--- config.mk ---
export PLATFORM = ihp-sg13g2
export DESIGN_NAME = cpuc_out_capture
export DESIGN_NICKNAME = d
export VERILOG_FILES = /design/src/rtl/cpuc_out_capture.sv
export SDC_FILE = /design/constraint.sdc
export NUM_CORES = 1
export LEC_CHECK = 0
export ABC_AREA = 1
export BUFFER_PORTS_ARGS = -buffer_cell sg13g2_buf_2
export CORE_MARGIN = 20
export CORE_UTILIZATION = 52
export CTS_CLUSTER_DIAMETER = 50
export CTS_CLUSTER_SIZE = 7
export DETAILED_ROUTE_END_ITERATION = 6
export GPL_TIMING_DRIVEN = 0
export PLACE_DENSITY = 0.82
export SLEW_MARGIN = 20
export SYNTH_ARGS = -nofsm -noshare
export SYNTH_HDL_FRONTEND = slang
export SYNTH_SLANG_ARGS = --single-unit
--- constraint.sdc ---
create_clock -name clk -period 2.9 [get_ports clk]
set_input_delay 0.29 -clock clk [delete_from_list [all_inputs] [get_ports clk]]
set_output_delay 0.29 -clock clk [all_outputs]
set_load 0.05 [all_outputs]
--- src/rtl/cpuc_out_capture.sv ---
// rtl/cpuc_out_capture.sv - timestamped change capture of the CPUC result buses into a drainable FIFO
// A change on {out1,out2} is queued with the timestamp of its sampling edge; overflow drops are counted.
module cpuc_out_capture #(
  parameter int W     = 16,
  parameter int DEPTH = 8,
  parameter int TSW   = 16
) (
  input  logic                     clk,
  input  logic                     rst,
  input  logic                     en,
  input  logic [W-1:0]             out1,
  input  logic [W-1:0]             out2,
  output logic                     rd_valid,
  input  logic                     rd_ready,
  output logic [W-1:0]             rd_out1,
  output logic [W-1:0]             rd_out2,
  output logic [TSW-1:0]           rd_time,
  output logic [$clog2(DEPTH):0]   count,
  output logic                     overflow,
  output logic [7:0]               drop_cnt
);
  localparam int AW = $clog2(DEPTH);
  localparam int CW = AW + 1;

  logic [W-1:0]   mem1 [DEPTH];
  logic [W-1:0]   mem2 [DEPTH];
  logic [TSW-1:0] memt [DEPTH];

  logic [AW-1:0]  wr_ptr, rd_ptr;
  logic [TSW-1:0] ts;
  logic [2*W-1:0] last_pair;
  logic [2*W-1:0] pair;
  logic           prime;
  logic [W-1:0]   last1, last2;
  logic [TSW-1:0] lastt;
  logic           push_req, push_ok, pop, full, drop;

  assign pair     = {out1, out2};
  assign rd_valid = (count != '0);
  assign full     = (count == CW'(DEPTH));
  assign pop      = rd_valid && rd_ready;
  assign push_req = en && (prime || (pair != last_pair));
  // A full FIFO still accepts a push when the head leaves in the same cycle.
  assign push_ok  = push_req && (!full || pop);
  assign drop     = push_req && !push_ok;

  // Once the FIFO drains, the head keeps showing the entry that was read last.
  assign rd_out1 = rd_valid ? mem1[rd_ptr] : last1;
  assign rd_out2 = rd_valid ? mem2[rd_ptr] : last2;
  assign rd_time = rd_valid ? memt[rd_ptr] : lastt;

  always_ff @(posedge clk or posedge rst) begin
    if (rst) begin
      ts        <= '0;
      last_pair <= '0;
      prime     <= 1'b1;
      wr_ptr    <= '0;
      rd_ptr    <= '0;
      count     <= '0;
      overflow  <= 1'b0;
      drop_cnt  <= '0;
      last1     <= '0;
      last2     <= '0;
      lastt     <= '0;
    end else begin
      ts <= ts + 1'b1;
      // The pair is remembered even when its push is dropped, so one value drops only once.
      if (en) begin
        if (push_req) begin
          last_pair <= pair;
          prime     <= 1'b0;
        end
      end else begin
        prime <= 1'b1;
      end
      if (push_ok) wr_ptr <= wr_ptr + 1'b1;
      if (pop) begin
        rd_ptr <= rd_ptr + 1'b1;
        last1  <= mem1[rd_ptr];
        last2  <= mem2[rd_ptr];
        lastt  <= memt[rd_ptr];
      end
      case ({push_ok, pop})
        2'b10:   count <= count + 1'b1;
        2'b01:   count <= count - 1'b1;
        default: count <= count;
      endcase
      if (drop) begin
        overflow <= 1'b1;
        if (drop_cnt != 8'hFF) drop_cnt <= drop_cnt + 8'd1;
      end
    end
  end

  always_ff @(posedge clk) begin
    if (push_ok) begin
      mem1[wr_ptr] <= out1;
      mem2[wr_ptr] <= out2;
      memt[wr_ptr] <= ts;
    end
  end
endmodule

Yosys cells after proc, flatten, opt, wreduce, memory -nomap -nowiden
Memories as Yosys holds them, arrays and structs flattened.
Index checks and enable logic that the tools add are counted.

word-level totals
  flip-flop bits (word level) = 116
  memory bits (read-only) = 0
  memories = 3
  output and inout bits = 62
  word-level logic and storage cells = 46
  RAM bits = 384
  bits in latches = 0
  input bits = 36

memory list
  name  depth  bits a word  read ports  clocked after Yosys merged registers in  write ports  RTL line  source
  mem1  8      16           1           0                                        1            25        logic [W-1:0] mem1 [DEPTH];
  mem2  8      16           1           0                                        1            26        logic [W-1:0] mem2 [DEPTH];
  memt  8      16           1           0                                        1            27        logic [TSW-1:0] memt [DEPTH];

operators by class
  reduce and logical (&&, ||, !) cells = 12
  add/sub/neg operators = 6
  $mul = 0
  $lt $le $gt $ge = 0
  shifts and indexed selects = 0
  muxes and demuxes = 8
  div/mod/pow operators = 0
  bitwise logic cells = 0
  equality and inequality tests = 6

operators by type and width
  kind                                                   count
  two-way mux 16 bit                                     3
  inequality test 32 bit                                 1
  adder 16 x 1 -> 16 bit, second input constant          1
  adder 8 x 1 -> 8 bit, second input constant            1
  inequality test 8 bit, second input constant           1
  case mux 4 bit (2 select lines)                        1
  adder 3 x 1 -> 3 bit, second input constant            2
  adder 4 x 1 -> 4 bit, second input constant            1
  == test 4 bit, second input constant                   1
  logical AND 1 bit                                      4
  two-way mux 1 bit                                      4
  AND reduction 2 bit                                    2
  nonzero test 4 bit                                     1
  subtractor 4 x 1 -> 4 bit, second input constant       1
  == test 2 x 1 -> 1 bit, second input constant          1
  == test 2 bit, second input constant                   1
  zero test 1 bit                                        2
  logical OR 1 bit                                       2
  inequality test 2 x 1 -> 1 bit, second input constant  1
  nonzero test 2 bit                                     1

Longest topological paths before layout
Gate-level depths: netlist of the first run.

  depth after elaboration = 7
  depth in mapped cells = 20
  mapped depth without buffers = 18

Least setup slack after synthesis of the first run
No wires, ideal clock.

  path type = register to output
  start point = register count[0]
  end point = output rd_time[10]
  buffers on the path = 4
  stages on the path, launching flop included = 8
  arrival time = 1459 ps
  setup slack = 1151 ps
  data required time = 2610 ps
  path through = dfrbpq_1 buf_2 inv_1 nand3_1 buf_2 buf_1 buf_1 a21oi_1

on the way
  word-level cells in the longest chain between the ends = 2

ends and longest elaborated chain
  what                    RTL line  source
  start, declared         18        output logic [$clog2(DEPTH):0] count,
  start signal, assigned  84        2'b10: count <= count + 1'b1;
  start signal, assigned  85        2'b01: count <= count - 1'b1;
  start signal, assigned  86        default: count <= count;
  nonzero test 4 bit      39        assign rd_valid = (count != '0);
  net rd_valid            13        output logic rd_valid,
  two-way mux 16 bit      50        assign rd_time = rd_valid ? memt[rd_ptr] : lastt;
  end, declared           17        output logic [TSW-1:0] rd_time,

The timed path passes the listed nets, and every way through them passes these cells.

Final worst setup path of the first run
  start point = register rd_ptr[2]
  end point = output rd_out2[12]

on the way
  word-level cells in the longest chain between the ends = 2

ends and longest elaborated chain
  what                      RTL line  source
  start, declared           29        logic [AW-1:0] wr_ptr, rd_ptr;
  start signal, assigned    78        rd_ptr <= rd_ptr + 1'b1;
  memory read (8 x 16 bit)  -
  two-way mux 16 bit        49        assign rd_out2 = rd_valid ? mem2[rd_ptr] : last2;
  end, declared             16        output logic [W-1:0] rd_out2,

No other way between the ends.

==> results of run 1 <==
## what timing repair did
action | in CTS | in global routing
setup endpoints to repair | 25 | 16
endpoints found under the hold margin | 0 | 0
hold buffers | 0 | 0
resized for setup | 10 | 12
## flip-flops by register name, indices dropped and copies added, names as in the netlist, 8 cells and up
| name | count |
|---|---|
| drop_cnt | 8 |
| last1 | 16 |
| memt | 128 |
| last_pair | 32 |
| lastt | 16 |
| last2 | 16 |
| ts | 16 |
| mem1 | 128 |
| mem2 | 128 |
## per-stage QoR
step / power [mW] / setup TNS, ns / setup slack (ns)
final: 30.6 / 0 / 0.129
after global routing: 31.5 / 0 / 0.0172
after CTS: 30.2 / 0 / 0.0364
after detailed placement: 22.8 / -0.212 / -0.0396
after global placement: 21.8 / -67.04 / -0.713
after floorplan: 18.8 / 0 / 0.413
## per-layer routing
| layer | global-route usage (%) | vias up | wire [um] |
|---|---|---|---|
| Metal2 | 36.1 | 10693 | 55800 |
| Metal3 | 23.7 | 1863 | 54800 |
| Metal1 | - | 10168 | - |
| Metal4 | 3.34 | 160 | 18400 |
| Metal5 | 0.273 | - | 1640 |
## kinds of logic (layout without fill, tap and decap cells)
kind of cell | Yosys count | after routing
AND/OR/NAND/NOR | 1059 | 1059
AO/OA/AOI/OAI | 667 | 667
flip-flops | 500 | 500
buffers and inverters | 273 | 731
XOR/XNOR | 45 | 45
multiplexers | 5 | 5
other | 1 | 384
## placed cells by master (no fill, tap or decap), drive strengths merged, types with 101 or more instances in the layout
master,Yosys,layout
a21oi,171,171
buf,192,630
dfrbpq,500,500
inv,81,101
nand2,560,560
nand2b,167,167
nand3,167,167
nor2,150,150
o21ai,450,450
tiehi,1,384
## cell type report
class                           instances  area (um2)
Clock inverter                         20         125
Inverter                               81         541
Tie cell                              384        2790
Sequential cell                       500       24500
Fill cell                            3796       28300
Buffer                                192        2860
Clock buffer                          105        4590
Timing Repair Buffer                  333        2640
Multi-Input combinational cell       1776       15400
## how the worst min path moves through the flow
stage            from     end  slack, ns  depth (start not counted)
2_1_floorplan  ts[15]  ts[15]       0.26                          1
3_3_place_gp    ts[8]   ts[8]       0.27                          1
3_5_place_dp    ts[5]   ts[5]       0.28                          1
4_1_cts            en   prime       0.05                          2
5_1_grt            en   prime       0.07                          2
6_report           en   prime       0.12                          2
## report_power, final
part	internal, mW	switching (mW)
sequential	12.5	0.794
clock	5.08	2.36
combinational	2.96	6.91
==> impl_results.md, run 1 <==
- Status: complete, but fails checks
- Failing checks: max-fanout violations
- Syn Area/Cell: 17.0 um2
- # port buffers: 97
- Area contributors post-synth: dfrbpq_1 (57%), o21ai_1 (9.4%), nand2_1 (9.1%)
- Worst path max stage delay: 0.40 ns
- Synth area leader: dfrbpq_1
- Synthesized cell area: 43300 um2
- Slowest stage cell, crit path: buf_1
- Die X: 328 um
- Setup Skew: 0.0125 ns
- Most numerous cell in the Yosys netlist: nand2_1
- Most used cell, CP: buf_1
- Leak: 2180 nW
- Critical R2R Capture: memt[3][11]
- # IOs: 98
- CP bufs+invs: 6
- Die ar.: 108000 um2
- Area of the core: 81600 um2
- Iteration-0 DRC Markers: 2579
- Fin nets: 3400
- Share of layout cells above drive strength 1: 11.6%
- Post-synthesis xor/xnor area fraction: 1.51%
- Die height: 328 um
- Tapcell count: 0
- Hold Crit Class: input port to flop
- CTS buffer count: 96
- Peak VDD IR: 13.3 mV
- Mux contribution to synthesized area: 0.210%
- CP Launch Type: flop
- Reg2Reg Setup Slack: 0.25 ns
- Final hold vios: 0
- Flops & latches, synth: 500
- Crit path to: rd_out2[12]
- CP arrival: 2.48 ns
- Crit path launch: rd_ptr[2]
- Vias per cell: 6.75
- Max Clk Rate: 361 MHz
- Top_reg_cell synth: dfrbpq_1
- Dpl cell area: 48600 um2
- Dpl hpwl: 99.2 mm
- Worst reg-to-reg path cell count: 20
- Post-synthesis simple-gate area fraction: 19.5%
- Clock Tree Root: buf_16
- Crit path capture type: primary output
- Antenna Nets Post-Route: 0
- Diode count: 0
- CP Cell Sequence: buf_1 -> inv_1 -> buf_1 -> buf_1 -> buf_1 -> a21oi_1 -> a21oi_1 -> buf_2
- Max Cap Viol: 0
- Worst-path maximum fanout: 8
- Final Cycle Share: 95.5%
- Clock Latency Late Sink: 0.33 ns
- Inst Count DP: 3266
- Fin cells: 3391
- Initial Utilization: 53.0%
- Largest net degree at the start of global routing: 17
- Initial antenna violation count: 1
- Final hold slack: 0.123 ns
- Pre-Repair DR Iteration Count: 5
- Sequential area share after synthesis: 56.6%
- Layout area overhead: 23.4%
- Clock Path Buffers: 3
- Aggregate global-route resource usage: 15.5%
- Critical R2R Launch: last_pair[27]
- First-pass GRT wire length: 183 mm
- Fin area: 53400 um2
- Path type of the worst setup path: flop to primary output
- Pins over their slew limit: 0
- Ys Warns: 1
- Min Tclk post-route: 2.77 ns
- Final setup viols: 0
- Distinct cell type count after synthesis: 32
- Total grt overflow: 0
- Vias post-DR: 22884
- Compound-Gate Fraction of Synth Area: 14.2%
- Clock sink count: 500
- Layout Utilization: 65.4%
- Rel. slew slack: 78.9%
- Post-CTS Setup Inserts: 0
- Family with the most delay on the worst path: buffers and inverters
- Area share of the largest cell type after synthesis: 56.6%
- Vias in the first global route: 21405
- Final wirelength: 131 mm
- Max-fanout violation count: 1
- Rows: 75
- CTS tree: done
- Worst-path clk slew: 0.02 ns
- Worst-Margin Slew: 0.529 ns
- Main combinational cell family by area after synthesis: simple AND/OR/NAND/NOR gates
- Routed len/inst: 38.5 um
- H-Tree Depth: 4
- Global placer's final weighted congestion: 0.493
- Commonest cells in the netlist: nand2_1 (544), dfrbpq_1 (500), o21ai_1 (450)
- Synth Instances: 2550
- PD cells: 574 nW/um2
- Req. time, crit path: 2.61 ns
- RSZ-0062 raised after global routing: false
- DRC: 0
- Levels on crit path: 8
(Power assumes the default switching activity.)
==> inputs of run 2 (changes only) <==
Settings changed: CORE_ASPECT_RATIO from default to 1.25.
==> run 2 against run 1 <==
  * The run still ends with max-fanout violations unresolved
  * Wire length decreased by 0.77%
  * Register-to-register slack improved by 0.07 ns
  * Power is 0.91% lower
  * Critical endpoint is now rd_time[15]
==> impl_results.md, run 2 (synthesis results as in run 1) <==
- Status: complete, but fails checks
- Failing checks: max-fanout violations
- Final Total Pwr: 30.4 mW
- Min setup slack post-route: 0.0737 ns
- Req. time, crit path: 2.61 ns
- Internal power: 20.5 mW
- Worst reg-to-reg path cell count: 20
- Routed len/inst: 38.3 um
- # IOs: 98
- Switching part of the total: 32.6%
- Setup Skew: 0.0114 ns
- Diode count: 0
- Worst-Margin Slew: 0.520 ns
- Hold Crit Depth: 2
- Final setup viols: 0
- DRC: 0
- Crit path capture type: primary output
- Initial antenna violation count: 0
- CP Launch Type: flop
- Vias per cell: 6.73
- Total grt overflow: 0
- Fillers: 3843
- Worst-path clk slew: 0.02 ns
- Layout area overhead: 23.1%
- Clk pwr share: 24.0%
- Min Tclk post-route: 2.83 ns
- Peak VDD IR: 25.0 mV
- First-pass GRT wire length: 182 mm
- CP arrival: 2.54 ns
- Critical R2R Launch: last_pair[17]
- Aggregate global-route resource usage: 15.4%
- Clock Path Buffers: 3
- Most frequent cells in the layout: nand2_1 (544), dfrbpq_1 (500), o21ai_1 (450)
- Tapcell count: 0
- Pre-Repair DR Iteration Count: 7
- Max Cap Viol: 0
- Worst-path maximum fanout: 8
- Final Cycle Share: 97.5%
- Share of layout cells above drive strength 1: 11.2%
- Fin area: 53300 um2
- H-Tree Depth: 4
- Pins over their slew limit: 0
- Combinational power share: 32.1%
- # port buffers: 97
- CTS buffer count: 94
- Vias in the first global route: 21350
- Max Clk Rate: 354 MHz
- Final wirelength: 130 mm
- Commonest non-fill, non-tap cell in the layout: nand2_1
- Clock Latency Late Sink: 0.33 ns
- Leak: 2190 nW
- Iteration-0 DRC Markers: 2203
- Die X: 298 um
- Min-Delay Startpoint: en
- Clock sink count: 500
- Crit path launch: rd_ptr[0]
- Hold Crit Class: input port to flop
- Rows: 84
- CTS Hold Bufs: 0
- Max-fanout violation count: 1
- Die ar.: 108000 um2
- PD cells: 570 nW/um2
- Dpl ws: -0.00313 ns
- Largest registers: mem1 x128, mem2 x128, memt x128
- Path type of the worst setup path: flop to primary output
- Global placer's final weighted congestion: 0.515
- Clock Tree Root: buf_16
- Dpl hpwl: 101 mm
- Final hold vios: 0
- RSZ-0062 raised after global routing: false
- CTS tree: done
- Dpl cell area: 48600 um2
- Vias post-DR: 22783
- Antenna Nets Post-Route: 0
- Rel. slew slack: 79.2%
- Initial Utilization: 52.9%
- Area of the core: 81800 um2
- Largest net degree at the start of global routing: 17
- Die height: 362 um
- Layout Utilization: 65.1%
- Fin nets: 3397
- Reg power frac: 43.9%
- Sw power: 9.90 mW
-- run 2: worst paths after layout --
| check | end | slack, ns |
|---|---|---|
| worst max-delay path | rd_time[15] | 0.07 |
| worst min-delay path | prime | 0.13 |
| worst max register to register | mem2[7][6] | 0.32 |
| worst min register to register | ts[5] | 0.28 |
| max in group asynchronous | last1[6] | 1.21 |
| min in group asynchronous | last_pair[7] | 0.57 |
-- run 2: timing repair --
item	4_1_cts	5_1_grt
pin swaps	0	0
setup buffers	0	0
gates resized for setup	2	11
setup endpoints to repair	6	25
gates cloned	0	0
-- run 2: final cells by class --
cell class                 instances  area, um2  share of cell area [%]
sequential                       500      24500                    46.0
multi-input combinational       1776      15400                    28.8
clock buffer                     101       4490                    8.44
buffer                           192       2860                    5.37
tie                              384       2790                    5.23
timing repair buffer             332       2610                    4.90
inverter                          81        541                    1.02
clock inverter                    18        114                   0.215
-- run 2: per-stage QoR --
step                      hold WS, ns  setup TNS [ns]  std cells
final                           0.130               0       3384
after global routing           0.0672               0       3384
after CTS                      0.0684               0       3384
after detailed placement        0.275        -0.00313       3265
after global placement          0.271          -69.93       3030
after floorplan                 0.260               0       2933
-- run 2: routing by layer --
metal	vias up	GRT usage, %	wire length [um]
Metal5	-	0.529	2020
Metal2	10653	36.0	55100
Metal4	149	4.13	19500
Metal3	1834	22.6	53000
Metal1	10147	-	-
-- run 2: critical path, stage by stage (launching register included) --
cell,delay [ns]
dfrbpq_1,0.17
buf_2,0.08
buf_1,0.15
nor2_1,0.08
buf_2,0.11
buf_2,0.11
buf_1,0.19
buf_1,0.22
buf_1,0.36
nand2_1,0.11
nand3_1,0.07
nand2_1,0.13
a21oi_1,0.23
buf_2,0.22
-- run 2: power groups by stage --
| stage | sequential (mW) | combinational (mW) | clock [mW] |
|---|---|---|---|
| final | 13.3 | 9.74 | 7.29 |
| after detailed placement | 13.3 | 9.42 | 0 |
| after global routing | 13.4 | 10.4 | 7.50 |
| after floorplan | 13.2 | 5.57 | 0 |
| after global placement | 13.2 | 8.50 | 0 |
| after CTS | 13.3 | 9.53 | 7.24 |
==> inputs of run 3 (changes only) <==
Settings changed: REMOVE_ABC_BUFFERS from default to 1.
==> run 3 against run 2 <==
  * The run still ends with max-fanout violations unresolved
  * Critical path depth increased by 11
  * First-iteration DRC count decreased by 31%
  * Fmax increased by 0.52%
  * Clock skew shrank 0.0036 ns
  * Count of clock-buffer cells in the layout shrank 1
  * Flip-flop and latch count unchanged
  * Register-to-register slack worse by 0.18 ns
  * Combinational power fell by 16%
  * Final cell count is 2.1% lower
  * Hold slack worse by 0.041 ns
  * Die area did not move
  * Non-clock buffer count decreased by 68
  * Highest routed layer unchanged
==> impl_results.md, run 3 (synthesis results as in run 1) <==
- Status: complete, but fails checks
- Failing checks: max-fanout violations
- Area of the core: 81800 um2
- Layout area overhead: 18.6%
- Final setup viols: 0
- Routed len/inst: 30.3 um
- Req. time, crit path: 3.09 ns
- Diode count: 0
- Fillers: 3894
- Final hold vios: 0
- Max Cap Viol: 0
- Hold Crit Class: input port to flop
- Final Total Pwr: 28.7 mW
- Slowest stage cell, crit path: buf_1
- Clock Path Buffers: 3
- Reg2Reg Setup Slack: 0.14 ns
- Most frequent cells in the layout: nand2_1 (543), dfrbpq_1 (500), o21ai_1 (450)
- Global placer's final weighted congestion: 0.508
- Pre-Repair DR Iteration Count: 5
- # port buffers: 97
- Max Clk Rate: 356 MHz
- Largest net degree at the start of global routing: 17
- Max-fanout violation count: 1
- Fin area: 51300 um2
- Hold Crit Depth: 1
- Fin nets: 3328
- Path type of the worst setup path: input port to flop
- CP arrival: 3.00 ns
- CTS buffer count: 93
- Largest registers: mem1 x128, mem2 x128, memt x128
- Dpl cell area: 46600 um2
- Aggregate global-route resource usage: 11.9%
- Pins over their slew limit: 0
- Rel. slew slack: 86.7%
- Final wirelength: 100 mm
- H-Tree Depth: 4
- CP Launch Type: input port
- Worst-Margin Slew: 0.335 ns
- Antenna Nets Post-Route: 0
- Vias in the first global route: 20276
- Vias post-DR: 20782
- Initial Utilization: 52.9%
- Min Tclk post-route: 2.81 ns
- Most used cell, CP: buf_1
- # IOs: 98
- Worst-path maximum fanout: 8
- Share of layout cells above drive strength 1: 8.30%
- Die X: 298 um
- Clock Latency Late Sink: 0.32 ns
- Die height: 362 um
- CP Cell Sequence: buf_2 -> inv_4 -> buf_1 -> nor2_1 -> nor2_1 -> nand2_1 -> nor2_1 -> nand2_1 -> nor2_2 -> nand3_1 -> nand2_2 -> buf_1 -> buf_1 -> inv_4 -> nand2_2 -> inv_4 -> nand2_2 -> nor2_2 -> nand2_2 -> buf_1 -> buf_1 -> buf_1 -> nand2_1 -> o21ai_1
- Clock sink count: 500
- Final Cycle Share: 97.0%
- Worst reg-to-reg path cell count: 22
- Clock Tree Root: buf_16
- Iteration-0 DRC Markers: 1513
- Leak: 2280 nW
- Setup Skew: 0.00779 ns
- DRC: 0
- Final hold slack: 0.0888 ns
- PD cells: 560 nW/um2
- CTS Hold Bufs: 0
- First-pass GRT wire length: 151 mm
- Vias per cell: 6.27
- Peak VDD IR: 17.6 mV
- RSZ-0062 raised after global routing: false
- Commonest non-fill, non-tap cell in the layout: nand2_1
- Crit path capture type: flop
- CTS tree: done
- Worst path max stage delay: 0.34 ns
- Rows: 84
- Die ar.: 108000 um2
- Tapcell count: 0
- Final TNS setup: 0 ns
- Worst-path clk slew: 0.02 ns
- Dpl hpwl: 72.5 mm
- Total grt overflow: 0
- Initial antenna violation count: 0
-- run 3: changes by cell type in the layout (fill, tap and decap cells not counted), sizes merged --
cell and change:
inv -2, buf -69
-- run 3: worst paths after layout --
path                                     from      endpoint
worst min-delay path                       en         prime
worst max register to register  last_pair[28]    memt[3][3]
max in group asynchronous                 rst  last_pair[1]
min in group asynchronous                 rst     rd_ptr[1]
worst max-delay path                 out2[15]    memt[3][3]
worst min register to register          ts[5]         ts[5]
-- run 3: cell type report --
type	count	area [um2]	area share, %
clock inverters	16	99.8	0.195
multi-input cells	1776	15400	30.0
clock buffers	100	4470	8.72
repair buffers	456	3530	6.88
tie cells	384	2790	5.43
inverters	81	541	1.05
flip-flops and latches	500	24500	47.8
-- run 3: metrics by stage --
stage / std cells / util [%] / worst slack [ns]
after floorplan: 2741 / - / -1.32
after global placement: 2838 / 53.8 / -5.05
after detailed placement: 3194 / 57.0 / -0.284
after CTS: 3310 / 62.6 / 0.0224
after global routing: 3313 / 62.7 / 0.00154
final: 3313 / 62.7 / 0.0884
-- run 3: what timing repair did --
action,in CTS,in global routing
setup buffers,0,4
setup endpoints to repair,13,82
pin swaps,0,1
hold endpoints to repair,0,0
cloned,0,0
gates resized for setup,5,16
-- run 3: critical path: cells and delay by family --
kind	cells	cell delay, ns
AO/OA/AOI/OAI	1	0.05
buffers and inverters	10	1.64
AND/OR/NAND/NOR	13	1.01
-- run 3: where the power goes --
group	switching [mW]	internal [mW]	total, mW
logic	5.65	2.52	8.17
clock network	2.26	4.94	7.21
registers	0.799	12.5	13.3
-- run 3: per-layer routing --
metal / vias to the layer above / GRT usage (%) / wire length (um)
Metal1: 9994 / - / -
Metal2: 9723 / 29.1 / 49000
Metal3: 1033 / 18.5 / 43200
Metal4: 32 / 1.02 / 7390
Metal5: - / 0.247 / 800
